This design was run with modified .lib files in place of the original ASAP7 PDK's. Gate delays, capacitances and power were changed (see the excerpt below), so these are not the results of the original ASAP7. The PDK's .lef, .gds and wire RC files are unchanged.

**config.mk**
```make
export PLATFORM = asap7
export DESIGN_NAME = pdp8lpbin
export DESIGN_NICKNAME = d
export VERILOG_FILES = /design/src/rtl/pdp8lpbin.sv
export SDC_FILE = /design/constraint.sdc
export NUM_CORES = 1
export LEC_CHECK = 0
export BUFFER_PORTS_ARGS = -buffer_cell BUFx3_ASAP7_75t_R
export CORE_UTILIZATION = 50
export CORNER = WC
export CTS_CLUSTER_SIZE = 8
export DETAILED_ROUTE_END_ITERATION = 8
export HOLD_SLACK_MARGIN = 12.0
export PLACE_DENSITY_LB_ADDON = 0.15
export SLEW_MARGIN = 10
export SYNTH_ARGS = -nofsm -noshare
export SYNTH_HDL_FRONTEND = slang
export SYNTH_SLANG_ARGS = --single-unit
export WC_NLDM_LIB_FILES = /design/modified/asap7sc7p5t_AO_RVT_SS_nldm_211120.lib /design/modified/asap7sc7p5t_INVBUF_RVT_SS_nldm_220122.lib /design/modified/asap7sc7p5t_OA_RVT_SS_nldm_211120.lib /design/modified/asap7sc7p5t_SIMPLE_RVT_SS_nldm_211120.lib /design/modified/asap7sc7p5t_SEQ_RVT_SS_nldm_220123.lib
```
**constraint.sdc**
```tcl
# times in ps, capacitances in fF
create_clock -name CLOCK -period 1490 [get_ports CLOCK]
set_clock_uncertainty 10 [all_clocks]
set_input_delay 298 -clock CLOCK [delete_from_list [all_inputs] [get_ports CLOCK]]
set_output_delay 298 -clock CLOCK [all_outputs]
set_load 2 [all_outputs]
```
**src/rtl/pdp8lpbin.sv**
```systemverilog
// PDP-8/L pulse bit input.
// ARM software pushes 32-bit words of sample bytes into a word FIFO. A pacer
// plays one byte out every (samprate+1) CSTEP cycles into curbyte, deriving a
// level bit from a threshold compare and flagging ready. The CPU polls these
// through IOTs on device DEVNO: 6xx1 skips on level, 6xx2 reads the byte into
// AC, and 6xx4 skips on ready and then clears it. The bits may be combined.
//
// Handshakes: the arm side has no handshake. armwrite is a single-cycle
// strobe that always completes, and armrdata is a pure combinational decode
// of armraddr. On the IOT side, iopstart and iopstop act only in a cycle with
// CSTEP=1. Results are registered and stay valid from the CSTEP cycle after
// iopstart until a CSTEP&iopstop cycle clears them.
module pdp8lpbin #(
    parameter logic [5:0] DEVNO  = 6'o05,
    parameter int         LOG2WD = 4,
    parameter logic [7:0] THRESH = 8'h80
) (
    input  logic        CLOCK,
    input  logic        RESET,
    input  logic        CSTEP,
    input  logic        armwrite,
    input  logic [1:0]  armraddr,
    input  logic [1:0]  armwaddr,
    input  logic [31:0] armwdata,
    output logic [31:0] armrdata,
    input  logic        iopstart,
    input  logic        iopstop,
    input  logic [11:0] ioopcode,
    input  logic [11:0] cputodev,
    output logic [11:0] devtocpu,
    output logic        AC_CLEAR,
    output logic        IO_SKIP
);

    localparam int DEPTH = 1 << LOG2WD;
    localparam logic [15:0] SAMPRATE_RST = 16'd12499;

    // Configuration and status
    logic                enable_q,    enable_d;
    logic [15:0]         samprate_q,  samprate_d;
    logic                overrun_q,   overrun_d;
    logic                underrun_q,  underrun_d;
    logic                ready_q,     ready_d;
    logic [7:0]          curbyte_q,   curbyte_d;
    logic                level_q,     level_d;
    logic [15:0]         sampcount_q, sampcount_d;

    // FIFO bookkeeping. words_q reaches DEPTH exactly, so its top bit means full.
    logic [31:0]         mem_q [DEPTH];
    logic [LOG2WD-1:0]   wptr_q,      wptr_d;
    logic [LOG2WD-1:0]   rptr_q,      rptr_d;
    logic [LOG2WD:0]     words_q,     words_d;
    logic [1:0]          bidx_q,      bidx_d;

    // Registered IOT results
    logic [11:0]         devtocpu_q,  devtocpu_d;
    logic                acclear_q,   acclear_d;
    logic                ioskip_q,    ioskip_d;

    // Per-cycle decode
    logic                wr_cfg;
    logic                wr_push;
    logic                fifo_full;
    logic                fifo_empty;
    logic                push_go;
    logic                pop_go;
    logic                pop_word;
    logic                iot_hit;
    logic [31:0]         head_word;
    logic [7:0]          head_byte;
    logic [LOG2WD+2:0]   fifocount;
    logic                unused_ok;

    assign unused_ok  = ^cputodev;

    assign wr_cfg     = armwrite && (armwaddr == 2'd1);
    assign wr_push    = armwrite && (armwaddr == 2'd2);
    assign fifo_full  = words_q[LOG2WD];
    assign fifo_empty = (words_q == '0);
    assign push_go    = wr_push && !fifo_full;
    assign head_word  = mem_q[rptr_q];
    assign fifocount  = {words_q, 2'b00} - {{(LOG2WD+1){1'b0}}, bidx_q};
    assign iot_hit    = CSTEP && iopstart && (ioopcode[11:9] == 3'o6)
                        && (ioopcode[8:3] == DEVNO);

    assign devtocpu   = devtocpu_q;
    assign AC_CLEAR   = acclear_q;
    assign IO_SKIP    = ioskip_q;

    // Select the byte at the play position; bytes go out most significant first
    always_comb begin
        head_byte = 8'h00;
        case (bidx_q)
            2'd0:    head_byte = head_word[31:24];
            2'd1:    head_byte = head_word[23:16];
            2'd2:    head_byte = head_word[15:8];
            default: head_byte = head_word[7:0];
        endcase
    end

    // Next-state logic: pacer, FIFO push/pop, IOT decode, then config write on top
    always_comb begin
        enable_d    = enable_q;
        samprate_d  = samprate_q;
        overrun_d   = overrun_q;
        underrun_d  = underrun_q;
        ready_d     = ready_q;
        curbyte_d   = curbyte_q;
        level_d     = level_q;
        sampcount_d = sampcount_q;
        wptr_d      = wptr_q;
        rptr_d      = rptr_q;
        words_d     = words_q;
        bidx_d      = bidx_q;
        devtocpu_d  = devtocpu_q;
        acclear_d   = acclear_q;
        ioskip_d    = ioskip_q;
        pop_go      = 1'b0;
        pop_word    = 1'b0;

        // Pacer: a config write in the same cycle suppresses it
        if (CSTEP && enable_q && !wr_cfg) begin
            if (sampcount_q == samprate_q) begin
                sampcount_d = 16'd0;
                if (fifo_empty) begin
                    underrun_d = 1'b1;
                end else begin
                    pop_go    = 1'b1;
                    curbyte_d = head_byte;
                    level_d   = (head_byte >= THRESH);
                    ready_d   = 1'b1;
                    if (bidx_q == 2'd3) begin
                        bidx_d   = 2'd0;
                        rptr_d   = rptr_q + 1'b1;
                        pop_word = 1'b1;
                    end else begin
                        bidx_d = bidx_q + 2'd1;
                    end
                end
            end else begin
                sampcount_d = sampcount_q + 16'd1;
            end
        end

        // Push side: a word arriving while full is lost and flagged
        if (wr_push && fifo_full) begin
            overrun_d = 1'b1;
        end
        if (push_go) begin
            wptr_d = wptr_q + 1'b1;
        end

        case ({push_go, pop_word})
            2'b10:   words_d = words_q + 1'b1;
            2'b01:   words_d = words_q - 1'b1;
            default: words_d = words_q;
        endcase

        // IOT outputs: the end of the pulse clears, and a new start overrides
        if (CSTEP && iopstop) begin
            devtocpu_d = 12'd0;
            acclear_d  = 1'b0;
            ioskip_d   = 1'b0;
        end
        if (iot_hit) begin
            ioskip_d   = (ioopcode[0] && level_q) || (ioopcode[2] && ready_q);
            acclear_d  = ioopcode[1];
            devtocpu_d = ioopcode[1] ? {4'b0000, curbyte_q} : 12'd0;
            // A byte landing in the same cycle keeps ready raised
            if (ioopcode[2] && !pop_go) begin
                ready_d = 1'b0;
            end
        end

        // Config write restarts playback from an empty FIFO
        if (wr_cfg) begin
            enable_d    = armwdata[31];
            samprate_d  = armwdata[15:0];
            overrun_d   = 1'b0;
            underrun_d  = 1'b0;
            ready_d     = 1'b0;
            curbyte_d   = 8'h00;
            level_d     = 1'b0;
            sampcount_d = 16'd0;
            wptr_d      = '0;
            rptr_d      = '0;
            words_d     = '0;
            bidx_d      = 2'd0;
        end
    end

    // State register with asynchronous reset
    always_ff @(posedge CLOCK or posedge RESET) begin
        if (RESET) begin
            enable_q    <= 1'b0;
            samprate_q  <= SAMPRATE_RST;
            overrun_q   <= 1'b0;
            underrun_q  <= 1'b0;
            ready_q     <= 1'b0;
            curbyte_q   <= 8'h00;
            level_q     <= 1'b0;
            sampcount_q <= 16'd0;
            wptr_q      <= '0;
            rptr_q      <= '0;
            words_q     <= '0;
            bidx_q      <= 2'd0;
            devtocpu_q  <= 12'd0;
            acclear_q   <= 1'b0;
            ioskip_q    <= 1'b0;
        end else begin
            enable_q    <= enable_d;
            samprate_q  <= samprate_d;
            overrun_q   <= overrun_d;
            underrun_q  <= underrun_d;
            ready_q     <= ready_d;
            curbyte_q   <= curbyte_d;
            level_q     <= level_d;
            sampcount_q <= sampcount_d;
            wptr_q      <= wptr_d;
            rptr_q      <= rptr_d;
            words_q     <= words_d;
            bidx_q      <= bidx_d;
            devtocpu_q  <= devtocpu_d;
            acclear_q   <= acclear_d;
            ioskip_q    <= ioskip_d;
        end
    end

    // FIFO storage; contents only matter where the pointers say they are valid
    always_ff @(posedge CLOCK) begin
        if (push_go) begin
            mem_q[wptr_q] <= armwdata;
        end
    end

    // Arm register read decode
    always_comb begin
        armrdata = 32'd0;
        case (armraddr)
            2'd0:    armrdata = 32'h50491004;
            2'd1:    armrdata = {enable_q, overrun_q, underrun_q, 5'b00000,
                                 level_q, 7'(fifocount), samprate_q};
            2'd2:    armrdata = {24'd0, curbyte_q};
            default: armrdata = 32'd0;
        endcase
    end

endmodule

```
**asap7_excerpts/config.mk**
```make
# From asap7/config.mk (excerpt)
# A value set with ?= is a default, which the design's own settings replace.
export DONT_USE_CELLS          = *x1p*_ASAP7* *xp*_ASAP7*
export DONT_USE_CELLS          += SDF* ICG*
export PLACE_DENSITY ?= 0.60
export MIN_ROUTING_LAYER       ?= M2
export MIN_CLK_ROUTING_LAYER   ?= M4
export MAX_ROUTING_LAYER       ?= M7
```
**asap7_excerpts/tech.lef**
```lef
# From asap7/lef/asap7_tech_1x_201209.lef (excerpt)
LAYER M1
  TYPE ROUTING ;
  DIRECTION VERTICAL ;
  PITCH 0.036 ;
  WIDTH 0.018 ;
END M1
LAYER M2
  TYPE ROUTING ;
  DIRECTION HORIZONTAL ;
  WIDTH 0.018 ;
  PITCH 0.045 0.036 ;
END M2
LAYER M3
  TYPE ROUTING ;
  DIRECTION VERTICAL ;
  PITCH 0.036 ;
  WIDTH 0.018 ;
END M3
LAYER M4
  TYPE ROUTING ;
  DIRECTION HORIZONTAL ;
  PITCH 0.048 ;
  WIDTH 0.024 ;
END M4
LAYER M5
  TYPE ROUTING ;
  DIRECTION VERTICAL ;
  PITCH 0.048 ;
  WIDTH 0.024 ;
END M5
LAYER M6
  TYPE ROUTING ;
  DIRECTION HORIZONTAL ;
  PITCH 0.064 ;
  WIDTH 0.032 ;
END M6
LAYER M7
  TYPE ROUTING ;
  DIRECTION VERTICAL ;
  PITCH 0.064 ;
  WIDTH 0.032 ;
  TYPE ROUTING ;
  DIRECTION VERTICAL ;
END M7
# From asap7/lef/asap7sc7p5t_28_R_1x_220121a.lef (excerpt)
SITE asap7sc7p5t
  CLASS CORE ;
  SIZE 0.054 BY 0.270 ;
END asap7sc7p5t
```
**asap7_excerpts/setRC.tcl**
```tcl
# From asap7/setRC.tcl (excerpt)
# Resistance in kohm and capacitance in fF, per um of wire. Final timing uses extracted values instead.
set_layer_rc -layer M2 -resistance 4.62311E-02 -capacitance 1.84542E-01
set_layer_rc -layer M3 -resistance 3.63251E-02 -capacitance 1.53955E-01
set_layer_rc -layer M4 -resistance 2.03083E-02 -capacitance 1.89434E-01
set_layer_rc -layer M5 -resistance 1.93005E-02 -capacitance 1.71593E-01
set_layer_rc -layer M6 -resistance 1.18619E-02 -capacitance 1.76146E-01
set_layer_rc -layer M7 -resistance 1.25311E-02 -capacitance 1.47030E-01
set_wire_rc -signal -resistance 3.23151E-02 -capacitance 1.73323E-01
set_wire_rc -clock -resistance 5.13971E-02 -capacitance 1.44549E-01
```
**asap7_excerpts/modified/cells.lib**
```liberty
/* modified .lib: these are not the original PDK's values */
/* An excerpt, not the whole library; the values are the modified ones that the flow read. Cells:
   for some kinds of gate, the type with the most total area after synthesis. It also covers part of
   the worst setup path after synthesis. Delay tables are given for some arcs of that path, cut to
   the rows and columns near its slews and loads. Of an arc's conditions, only those that set its
   delay on the path are kept. The other tables are samples, cut to their first index points. Units
   and nominal conditions, the same in each file, are given once. Everything else is left out. */
/* /design/modified/asap7sc7p5t_AO_RVT_SS_nldm_211120.lib (modified) */
library (asap7sc7p5t_AO_RVT_SS_nldm_211120) {
  delay_model : table_lookup;
  capacitive_load_unit (1,ff);
  leakage_power_unit : "1pW";
  time_unit : "1ps";
  voltage_unit : "1V";
  input_threshold_pct_fall : 50;
  input_threshold_pct_rise : 50;
  nom_voltage : 0.63;
  output_threshold_pct_fall : 50;
  output_threshold_pct_rise : 50;
  slew_lower_threshold_pct_fall : 10;
  slew_lower_threshold_pct_rise : 10;
  slew_upper_threshold_pct_fall : 90;
  slew_upper_threshold_pct_rise : 90;
  lu_table_template (delay_template_7x7_x1) {
    variable_1 : input_net_transition;
    variable_2 : total_output_net_capacitance;
  }
  power_lut_template (power_template_7x7_x1) {
    variable_1 : input_transition_time;
    variable_2 : total_output_net_capacitance;
  }
  cell (AO21x1_ASAP7_75t_R) {
    area : 0.08748;
    leakage_power () {
      value : 2249.75;
    }
    pin (Y) {
      direction : output;
      function : "(A1 * A2) + (B)";
      max_capacitance : 46.08;
      timing () {
        related_pin : "A1";
        timing_sense : positive_unate;
        timing_type : combinational;
        cell_rise (delay_template_7x7_x1) {
          index_1 ("5, 10");
          index_2 ("0.72, 1.44, 2.88");
          values ( \
            "24.0398, 29.1553, 38.5801", \
            "25.27, 30.3885, 39.8119" \
          );
        }
      }
      internal_power () {
        related_pin : "B";
        when : "(!A1 * !A2)";
        rise_power (power_template_7x7_x1) {
          index_1 ("5, 10, 20");
          index_2 ("0.72, 1.44");
          values ( \
            "0.133759, 0.138147", \
            "0.129885, 0.134442", \
            "0.122761, 0.126794" \
          );
        }
      }
    }
    pin (A1) {
      direction : input;
      capacitance : 0.509361;
      rise_capacitance : 0.509361;
      fall_capacitance : 0.501989;
    }
    pin (A2) {
      direction : input;
      capacitance : 0.522969;
      rise_capacitance : 0.522734;
      fall_capacitance : 0.522969;
    }
    pin (B) {
      direction : input;
      capacitance : 0.52385;
      rise_capacitance : 0.520088;
      fall_capacitance : 0.52385;
    }
  }
}
/* /design/modified/asap7sc7p5t_INVBUF_RVT_SS_nldm_220122.lib (modified) */
library (asap7sc7p5t_INVBUF_RVT_SS_nldm_211120) {
  lu_table_template (delay_template_7x7_x1) {
    variable_1 : input_net_transition;
    variable_2 : total_output_net_capacitance;
  }
  cell (BUFx2_ASAP7_75t_R) {
    area : 0.0729;
    leakage_power () {
      value : 2527.11;
    }
    pin (Y) {
      direction : output;
      function : "A";
      max_capacitance : 92.16;
      timing () {
        related_pin : "A";
        timing_sense : positive_unate;
        timing_type : combinational;
        cell_rise (delay_template_7x7_x1) {
          index_1 ("5, 10, 20, 40, 80, 160");
          index_2 ("5.76, 11.52");
          values ( \
            "33.0669, 48.7598", \
            "34.5969, 50.3584", \
            "37.6655, 53.3652", \
            "43.4065, 59.0357", \
            "52.1991, 67.9385", \
            "64.3328, 80.1671" \
          );
        }
      }
    }
    pin (A) {
      direction : input;
      capacitance : 0.43559;
      rise_capacitance : 0.43559;
      fall_capacitance : 0.435482;
    }
  }
  cell (INVx1_ASAP7_75t_R) {
    area : 0.04374;
    leakage_power () {
      value : 855.661;
    }
    pin (Y) {
      direction : output;
      function : "!A";
      max_capacitance : 46.08;
      timing () {
        related_pin : "A";
        timing_sense : negative_unate;
        timing_type : combinational;
        cell_fall (delay_template_7x7_x1) {
          index_1 ("20, 40, 80");
          index_2 ("0.72, 1.44, 2.88");
          values ( \
            "9.99098, 12.9474, 18.194", \
            "13.4722, 17.6501, 23.9431", \
            "18.1684, 24.1912, 33.0208" \
          );
        }
      }
    }
    pin (A) {
      direction : input;
      capacitance : 0.596129;
      rise_capacitance : 0.596129;
      fall_capacitance : 0.595455;
    }
  }
}
/* /design/modified/asap7sc7p5t_OA_RVT_SS_nldm_211120.lib (modified) */
library (asap7sc7p5t_OA_RVT_SS_nldm_211120) {
  lu_table_template (delay_template_7x7_x1) {
    variable_1 : input_net_transition;
    variable_2 : total_output_net_capacitance;
  }
  cell (OA21x2_ASAP7_75t_R) {
    area : 0.10206;
    leakage_power () {
      value : 3943.17;
    }
    pin (Y) {
      direction : output;
      function : "(A1 * B) + (A2 * B)";
      max_capacitance : 92.16;
    }
    pin (A1) {
      direction : input;
      capacitance : 0.446314;
      rise_capacitance : 0.442248;
      fall_capacitance : 0.446314;
    }
    pin (A2) {
      direction : input;
      capacitance : 0.472344;
      rise_capacitance : 0.472344;
      fall_capacitance : 0.471666;
    }
    pin (B) {
      direction : input;
      capacitance : 0.462499;
      rise_capacitance : 0.462499;
      fall_capacitance : 0.457226;
    }
  }
  cell (OAI22x1_ASAP7_75t_R) {
    area : 0.1458;
    pin (Y) {
      direction : output;
      function : "(!A1 * !A2) + (!B1 * !B2)";
      max_capacitance : 46.08;
      timing () {
        related_pin : "A2";
        timing_sense : negative_unate;
        timing_type : combinational;
        when : "(!A1 * B1 * !B2)";
        cell_fall (delay_template_7x7_x1) {
          index_1 ("40, 80, 160");
          index_2 ("0.72, 1.44, 2.88");
          values ( \
            "22.6721, 27.0087, 34.3989", \
            "29.7688, 35.7487, 45.48", \
            "39.1572, 47.163, 60.5151" \
          );
        }
      }
    }
    pin (A1) {
      direction : input;
      capacitance : 0.858145;
      rise_capacitance : 0.851293;
      fall_capacitance : 0.858145;
    }
    pin (A2) {
      direction : input;
      capacitance : 0.978567;
      rise_capacitance : 0.978567;
      fall_capacitance : 0.976819;
    }
    pin (B1) {
      direction : input;
      capacitance : 0.783151;
      rise_capacitance : 0.783151;
      fall_capacitance : 0.780969;
    }
    pin (B2) {
      direction : input;
      capacitance : 0.903469;
      rise_capacitance : 0.903469;
      fall_capacitance : 0.893864;
    }
  }
}
/* /design/modified/asap7sc7p5t_SIMPLE_RVT_SS_nldm_211120.lib (modified) */
library (asap7sc7p5t_SIMPLE_RVT_SS_nldm_211120) {
  lu_table_template (delay_template_7x7_x1) {
    variable_1 : input_net_transition;
    variable_2 : total_output_net_capacitance;
  }
  power_lut_template (power_template_7x7_x1) {
    variable_1 : input_transition_time;
    variable_2 : total_output_net_capacitance;
  }
  cell (AND2x2_ASAP7_75t_R) {
    area : 0.08748;
    leakage_power () {
      value : 2055.2;
    }
    pin (Y) {
      direction : output;
      function : "(A * B)";
      max_capacitance : 92.16;
      timing () {
        related_pin : "A";
        timing_sense : positive_unate;
        timing_type : combinational;
        cell_rise (delay_template_7x7_x1) {
          index_1 ("5, 10");
          index_2 ("1.44, 2.88, 5.76");
          values ( \
            "21.532, 25.8494, 33.4537", \
            "22.6171, 26.9323, 34.5419" \
          );
        }
      }
    }
    pin (A) {
      direction : input;
      capacitance : 0.317722;
      rise_capacitance : 0.317722;
      fall_capacitance : 0.310379;
    }
    pin (B) {
      direction : input;
      capacitance : 0.348175;
      rise_capacitance : 0.34782;
      fall_capacitance : 0.348175;
    }
  }
  cell (FAx1_ASAP7_75t_R) {
    area : 0.20412;
    leakage_power () {
      value : 3937.48;
    }
    pin (CON) {
      direction : output;
      function : "(!A * !B) + (!A * !CI) + (!B * !CI)";
      max_capacitance : 46.08;
      timing () {
        related_pin : "A";
        timing_sense : negative_unate;
        timing_type : combinational;
        cell_rise (delay_template_7x7_x1) {
          index_1 ("5, 10, 20");
          index_2 ("0.72, 1.44, 2.88");
          values ( \
            "17.4145, 22.9855, 34.034", \
            "18.4317, 24.0198, 35.0948", \
            "20.2285, 25.8365, 36.9011" \
          );
        }
      }
    }
    pin (SN) {
      direction : output;
      function : "(A * B * !CI) + (A * !B * CI) + (!A * B * CI) + (!A * !B * !CI)";
      max_capacitance : 46.08;
    }
    pin (A) {
      direction : input;
      capacitance : 1.36195;
      rise_capacitance : 1.36195;
      fall_capacitance : 1.35928;
    }
    pin (B) {
      direction : input;
      capacitance : 1.49021;
      rise_capacitance : 1.48939;
      fall_capacitance : 1.49021;
    }
    pin (CI) {
      direction : input;
      capacitance : 1.13084;
      rise_capacitance : 1.12712;
      fall_capacitance : 1.13084;
    }
  }
  cell (NAND2x1_ASAP7_75t_R) {
    area : 0.08748;
    leakage_power () {
      value : 1203.48;
    }
    pin (Y) {
      direction : output;
      function : "(!A) + (!B)";
      max_capacitance : 46.08;
      timing () {
        related_pin : "B";
        timing_sense : negative_unate;
        timing_type : combinational;
        cell_rise (delay_template_7x7_x1) {
          index_1 ("20, 40, 80");
          index_2 ("5.76, 11.52");
          values ( \
            "46.0073, 79.5667", \
            "52.6238, 86.0935", \
            "66.2337, 99.6805" \
          );
        }
      }
    }
    pin (A) {
      direction : input;
      capacitance : 0.675176;
      rise_capacitance : 0.675176;
      fall_capacitance : 0.651467;
    }
    pin (B) {
      direction : input;
      capacitance : 0.674844;
      rise_capacitance : 0.674777;
      fall_capacitance : 0.674844;
    }
  }
  cell (NOR2x1_ASAP7_75t_R) {
    area : 0.08748;
    leakage_power () {
      value : 1271.38;
    }
    pin (Y) {
      direction : output;
      function : "(!A * !B)";
      max_capacitance : 46.08;
      timing () {
        related_pin : "A";
        timing_sense : negative_unate;
        timing_type : combinational;
        cell_rise (delay_template_7x7_x1) {
          index_1 ("5, 10");
          index_2 ("0.72, 1.44, 2.88");
          values ( \
            "11.5741, 15.4337, 23.0686", \
            "12.9287, 16.817, 24.4833" \
          );
        }
      }
      internal_power () {
        related_pin : "B";
        rise_power (power_template_7x7_x1) {
          index_1 ("5, 10, 20");
          index_2 ("0.72, 1.44");
          values ( \
            "0.302616, 0.307021", \
            "0.294503, 0.299786", \
            "0.287957, 0.292255" \
          );
        }
      }
    }
    pin (A) {
      direction : input;
      capacitance : 0.648741;
      rise_capacitance : 0.630033;
      fall_capacitance : 0.648741;
    }
    pin (B) {
      direction : input;
      capacitance : 0.659401;
      rise_capacitance : 0.659401;
      fall_capacitance : 0.658212;
    }
  }
  cell (OR2x2_ASAP7_75t_R) {
    area : 0.08748;
    leakage_power () {
      value : 1706.12;
    }
    pin (Y) {
      direction : output;
      function : "(A) + (B)";
      max_capacitance : 92.16;
      timing () {
        related_pin : "A";
        timing_sense : positive_unate;
        timing_type : combinational;
        cell_rise (delay_template_7x7_x1) {
          index_1 ("5, 10");
          index_2 ("1.44, 2.88, 5.76");
          values ( \
            "23.3241, 28.0685, 36.6553", \
            "25.0078, 29.7477, 38.3616" \
          );
        }
      }
    }
    pin (A) {
      direction : input;
      capacitance : 0.397349;
      rise_capacitance : 0.3903;
      fall_capacitance : 0.397349;
    }
    pin (B) {
      direction : input;
      capacitance : 0.40893;
      rise_capacitance : 0.40893;
      fall_capacitance : 0.408085;
    }
  }
  cell (TIEHIx1_ASAP7_75t_R) {
    area : 0.04374;
    leakage_power () {
      value : 0.925386;
    }
    pin (H) {
      direction : output;
      function : "1";
    }
  }
  cell (XOR2x2_ASAP7_75t_R) {
    area : 0.16038;
    leakage_power () {
      value : 2534.48;
    }
    pin (Y) {
      direction : output;
      function : "(A * !B) + (!A * B)";
      max_capacitance : 92.16;
      timing () {
        related_pin : "A";
        timing_sense : positive_unate;
        timing_type : combinational;
        when : "!B";
        cell_rise (delay_template_7x7_x1) {
          index_1 ("5, 10");
          index_2 ("1.44, 2.88, 5.76");
          values ( \
            "32.7206, 38.7684, 49.1889", \
            "34.1634, 40.1983, 50.6114" \
          );
        }
      }
    }
    pin (A) {
      direction : input;
      capacitance : 0.610024;
      rise_capacitance : 0.564125;
      fall_capacitance : 0.610024;
    }
    pin (B) {
      direction : input;
      capacitance : 0.648832;
      rise_capacitance : 0.648832;
      fall_capacitance : 0.643069;
    }
  }
}
/* /design/modified/asap7sc7p5t_SEQ_RVT_SS_nldm_220123.lib (modified) */
library (asap7sc7p5t_SEQ_RVT_SS_nldm_220123) {
  lu_table_template (delay_template_7x7) {
    variable_1 : input_net_transition;
    variable_2 : total_output_net_capacitance;
  }
  power_lut_template (passive_power_template_7x1) {
    variable_1 : input_transition_time;
  }
  cell (DFFHQNx1_ASAP7_75t_R) {
    area : 0.2916;
    leakage_power () {
      value : 2864.9;
    }
    pin (QN) {
      direction : output;
      function : "IQN";
      max_capacitance : 46.08;
      timing () {
        related_pin : "CLK";
        timing_sense : non_unate;
        timing_type : rising_edge;
        cell_rise (delay_template_7x7) {
          index_1 ("5, 10, 20");
          index_2 ("0.72, 1.44, 2.88");
          values ( \
            "65.4488, 72.708, 84.5945", \
            "67.1655, 74.4197, 86.3118", \
            "70.6617, 77.9112, 89.7988" \
          );
        }
      }
    }
    pin (CLK) {
      direction : input;
      capacitance : 0.464504;
      rise_capacitance : 0.46443;
      fall_capacitance : 0.464504;
      internal_power () {
        when : "(!D * !QN)";
        fall_power (passive_power_template_7x1) {
          index_1 ("5, 10");
          values ( \
            "0.71757, 0.714226" \
          );
        }
      }
    }
    pin (D) {
      direction : input;
      capacitance : 0.545715;
      rise_capacitance : 0.545715;
      fall_capacitance : 0.539403;
    }
    ff (IQN,IQNN) {
      clocked_on : "CLK";
      next_state : "!D";
    }
  }
}
```
(results with the modified .lib)
# Cells and area after synthesis, for the excerpt's cell types
# synth_cell_usage
lib_cell	n	area_um2
DFFHQNx1	512	149.299
AO21x1	503	44.002
NOR2x1	309	27.031
OA21x2	258	26.331
NAND2x1	269	23.532
AND2x2	229	20.033
BUFx2	258	18.808
OR2x2	70	6.124
XOR2x2	15	2.406
OAI22x1	15	2.187
INVx1	49	2.143
FAx1	2	0.408
TIEHIx1	1	0.044
types not in the excerpt (23)	419	67.010
all cells	2909	389.359

# Slew, load and delay along the worst setup path after synthesis
# OpenSTA, ideal clock, no wires.
# synth_path_start
path_kind	in2out
port_arrival_ps	298.0
# synth_arcs
lib_cell	pins	edges	input_transition_ps	output_load_fF	cell_delay_ps	t_out_ps
BUFx2	A -> Y	rise -> rise	0.0	7.82	37.1	335.1
INVx1	A -> Y	rise -> fall	51.0	2.75	25.8	360.9
NAND2x1	B -> Y	fall -> rise	28.7	6.31	52.1	413.0
BUFx2	A -> Y	rise -> rise	90.9	6.88	56.9	469.9
OAI22x1	A2 -> Y	rise -> fall	46.7	2.00	31.5	501.4
# synth_path_end
arrival_ps	501.4
required_time_ps	1182.0
setup_slack_ps	680.6

(results with the modified .lib)
==> summary.md <==
| Metric | Value |
|---|---|
| Hold Vio Cnt, Final | 0 |
| Non-Filler Instances | 3199 |
| Total wire length after detailed routing | 8850 µm |
| Path type of the worst setup path | in2out |
| Die footprint | 894 µm² |
| Largest net degree at the start of global routing | 146 |
| CORE AREA | 775 µm² |
| Initial DRC count | 473 |
| Dpl cells | 3101 |
| Pleak | 6240 nW |
| Post-CTS setup buffers | 0 |
| Max IR drop VDD | 1920 µV |
| Setup TNS | 0 ps |
| Total CTS buffers | 82 |
| TritonCTS clock tree | built |
| CP max FO | 16 |
| Die Wd | 29.9 µm |
| DR vias/cell | 8.17 |
| Max-Cap Viols | 0 |
| Max Fclk | 1.16 GHz |
| Least-Margin Pin Slew | 368 ps |
| Warnings from Yosys | 1 |
| Yosys cell types | 36 |
| DR vias | 26100 |
| Clk slew on worst S/H paths | 12 ps |
| Wire per inst | 2.76 µm |
| Power per Cell Area | 4410 nW/µm² |
| Clock Sinks | 581 |
| Final slew viol count | 52 |
| Initial Util | 50.2% |
| Synthesis-to-finish area growth | 7.61% |
| Period minus WS final | 862 ps |
| Clock Latency Late Sink | 114 ps |
| Period utilisation layout | 57.8% |
| Layout cell share with drive strength beyond 1 | 30.1% |
| Hold WC Path Type | reg2reg |
| Root buf cell | BUFx8 |
| Dpl ws | 624 ps |
| GPL Wtd Cong | 0.555 |
| Critical Path End Type | output pin |
| First-pass GRT wire length | 13200 µm |
| H-tree depth | 3 |
| IO Port Bufs | 91 |
| #FFs+latches synth | 581 |
| Ports | 112 |
| Die Y | 29.9 µm |
| Arr. time, crit path | 554 ps |
| FP Rows | 103 |
| Vias in the first global route | 23600 |
| RSZ-0062 raised after global routing | no |
| Max Root-Sink Buffers | 3 |
| PostCTS Resize Cnt | 0 |
| Fin nets | 2995 |
| Crit start category | input port |
| Seq/Total Area, Yosys | 45.1% |
| Failing checks | slew limit |
| DRC | 0 |
| Synth Cell Area | 389 µm² |
| Grt ovf | 0 |
| Count of final setup violators | 0 |
| Detailed Place HPWL | 5080 µm |
| Synth Area per Inst | 0.134 µm² |
| # diodes | 0 |
| Outcome | finished with violations |
| Setup WS post-layout | 628 ps |
| Total power | 1.85 mW |
| Post-Synthesis Cells | 2909 |
| Hold-fix buffers, CTS | 0 |
| All-Layer GR Usage | 11.7% |
| CP required | 1182 ps |
| Post-DRT Antenna Nets | 0 |
| DR pass1 iterations | 4 |
| Rel. slew slack | -15.0% |
[logic make-up (layout without fill, tap and decap cells)]
kind of cell             Yosys count  after routing  share of synthesized area, %
adder cells (fa/ha/maj)            2              2                         0.105
other                              2             77                        0.0225
buffers and inverters            310            267                          5.49
AND/OR/NAND/NOR                  996            996                          22.6
XOR/XNOR                          24             24                          1.00
flip-flops                       581            581                          45.1
AO/OA/AOI/OAI                    994            994                          25.7
[report_power, final]
part / total (mW) / switching (mW) / internal [mW] / leakage [nW]
clock network: 0.569 / 0.148 / 0.420 / 763
registers: 0.882 / 0.0509 / 0.830 / 1670
logic: 0.395 / 0.0912 / 0.300 / 3800
total: 1.85 / 0.290 / 1.55 / 6240
[critical path: stages]
cell,delay (ps)
BUFx3,31
INVx1,27
NAND2x1,109
OAI22x1,46
BUFx3,36
[layout make-up]
cell class / instances / area [µm²]
well taps: 258 / 7.52
flip-flops and latches: 581 / 175
inverters: 49 / 2.22
clock inverters: 4 / 1.02
fillers: 3762 / 356
repair buffers: 120 / 10.8
tie cells: 77 / 3.37
multi-input cells: 2016 / 192
clock buffers: 94 / 26.1
[state kept, by name, summed over array words and instances (netlist names)]
name         flops
mem_q          512
sampcount_q     16
samprate_q      16
curbyte_q        8
devtocpu         8
words_q          5
rptr_q           4
wptr_q           4
bidx_q           2
AC_CLEAR         1
IO_SKIP          1
enable_q         1
overrun_q        1
ready_q          1
underrun_q       1
[synth_stat cells, drive strengths merged]
cell	count	area share, %
AO31	1	0.060
INV	49	0.55
TIELO	1	0.011
XOR2	16	0.66
AND5	1	0.030
OAI22	15	0.56
AND3	27	0.61
AND2	229	5.1
OAI21	24	0.72
BUF	261	4.9
XNOR2	8	0.34
OR5	3	0.090
DFFHQN	512	38
NOR3	1	0.041
NOR2	309	6.9
OR2	71	1.6
TIEHI	1	0.011
OA211	73	2.2
AO33	9	0.34
AO21	503	11
OA33	1	0.037
AO221	14	0.52
FA	2	0.10
OR3	35	0.79
OA21	258	6.8
DFFASRHQN	69	6.7
NAND2	269	6.0
AO22	86	2.9
OR4	44	1.2
AOI21	10	0.30
AND4	7	0.18
[per-layer routing]
layer	part of all wire, %	track usage (%)	up-vias	wire, µm
M1	-	-	9782	-
M2	40	28.5	14700	3530
M3	47	23.2	1491	4180
M4	11	3.29	171	960
M5	2.0	2.17	0	181
M6	0	0	0	0
M7	0	0	-	0
[worst paths after layout]
check                                  from             end  slack (ps)  depth (start not counted)
worst min register to register      IO_SKIP         IO_SKIP          66                          1
worst min-delay path                IO_SKIP         IO_SKIP          66                          1
max in group asynchronous             RESET  samprate_q[13]        1077                          3
worst max register to register    rptr_q[0]    curbyte_q[3]         724                          9
worst max-delay path            armraddr[1]     armrdata[5]         628                          5
min in group asynchronous             RESET       overrun_q         203                          2
[layout by cell type (no fill, tap or decap), drive strengths merged, types with 9 or more instances in the layout]
master	instances
AND2	229
AND3	27
AO21	503
AO22	86
AO221	14
AO33	9
AOI21	10
BUF	214
DFFASRHQN	69
DFFHQN	512
INV	50
NAND2	269
NOR2	309
OA21	258
OA211	73
OAI21	24
OAI22	15
OR2	71
OR3	35
OR4	44
TIEHI	69
XOR2	16
[per-stage QoR]
| stage | util, % | cell area [µm²] | hold WS, ps |
|---|---|---|---|
| floorplan | - | 393 | 64.6 |
| global placement | 50.6 | 392 | 67.7 |
| detailed placement | 50.6 | 392 | 67.4 |
| CTS | 54.1 | 419 | 67.4 |
| global route | 54.1 | 419 | 71.8 |
| finish | 54.1 | 419 | 66.1 |
Power figures use the tool's default switching activity.
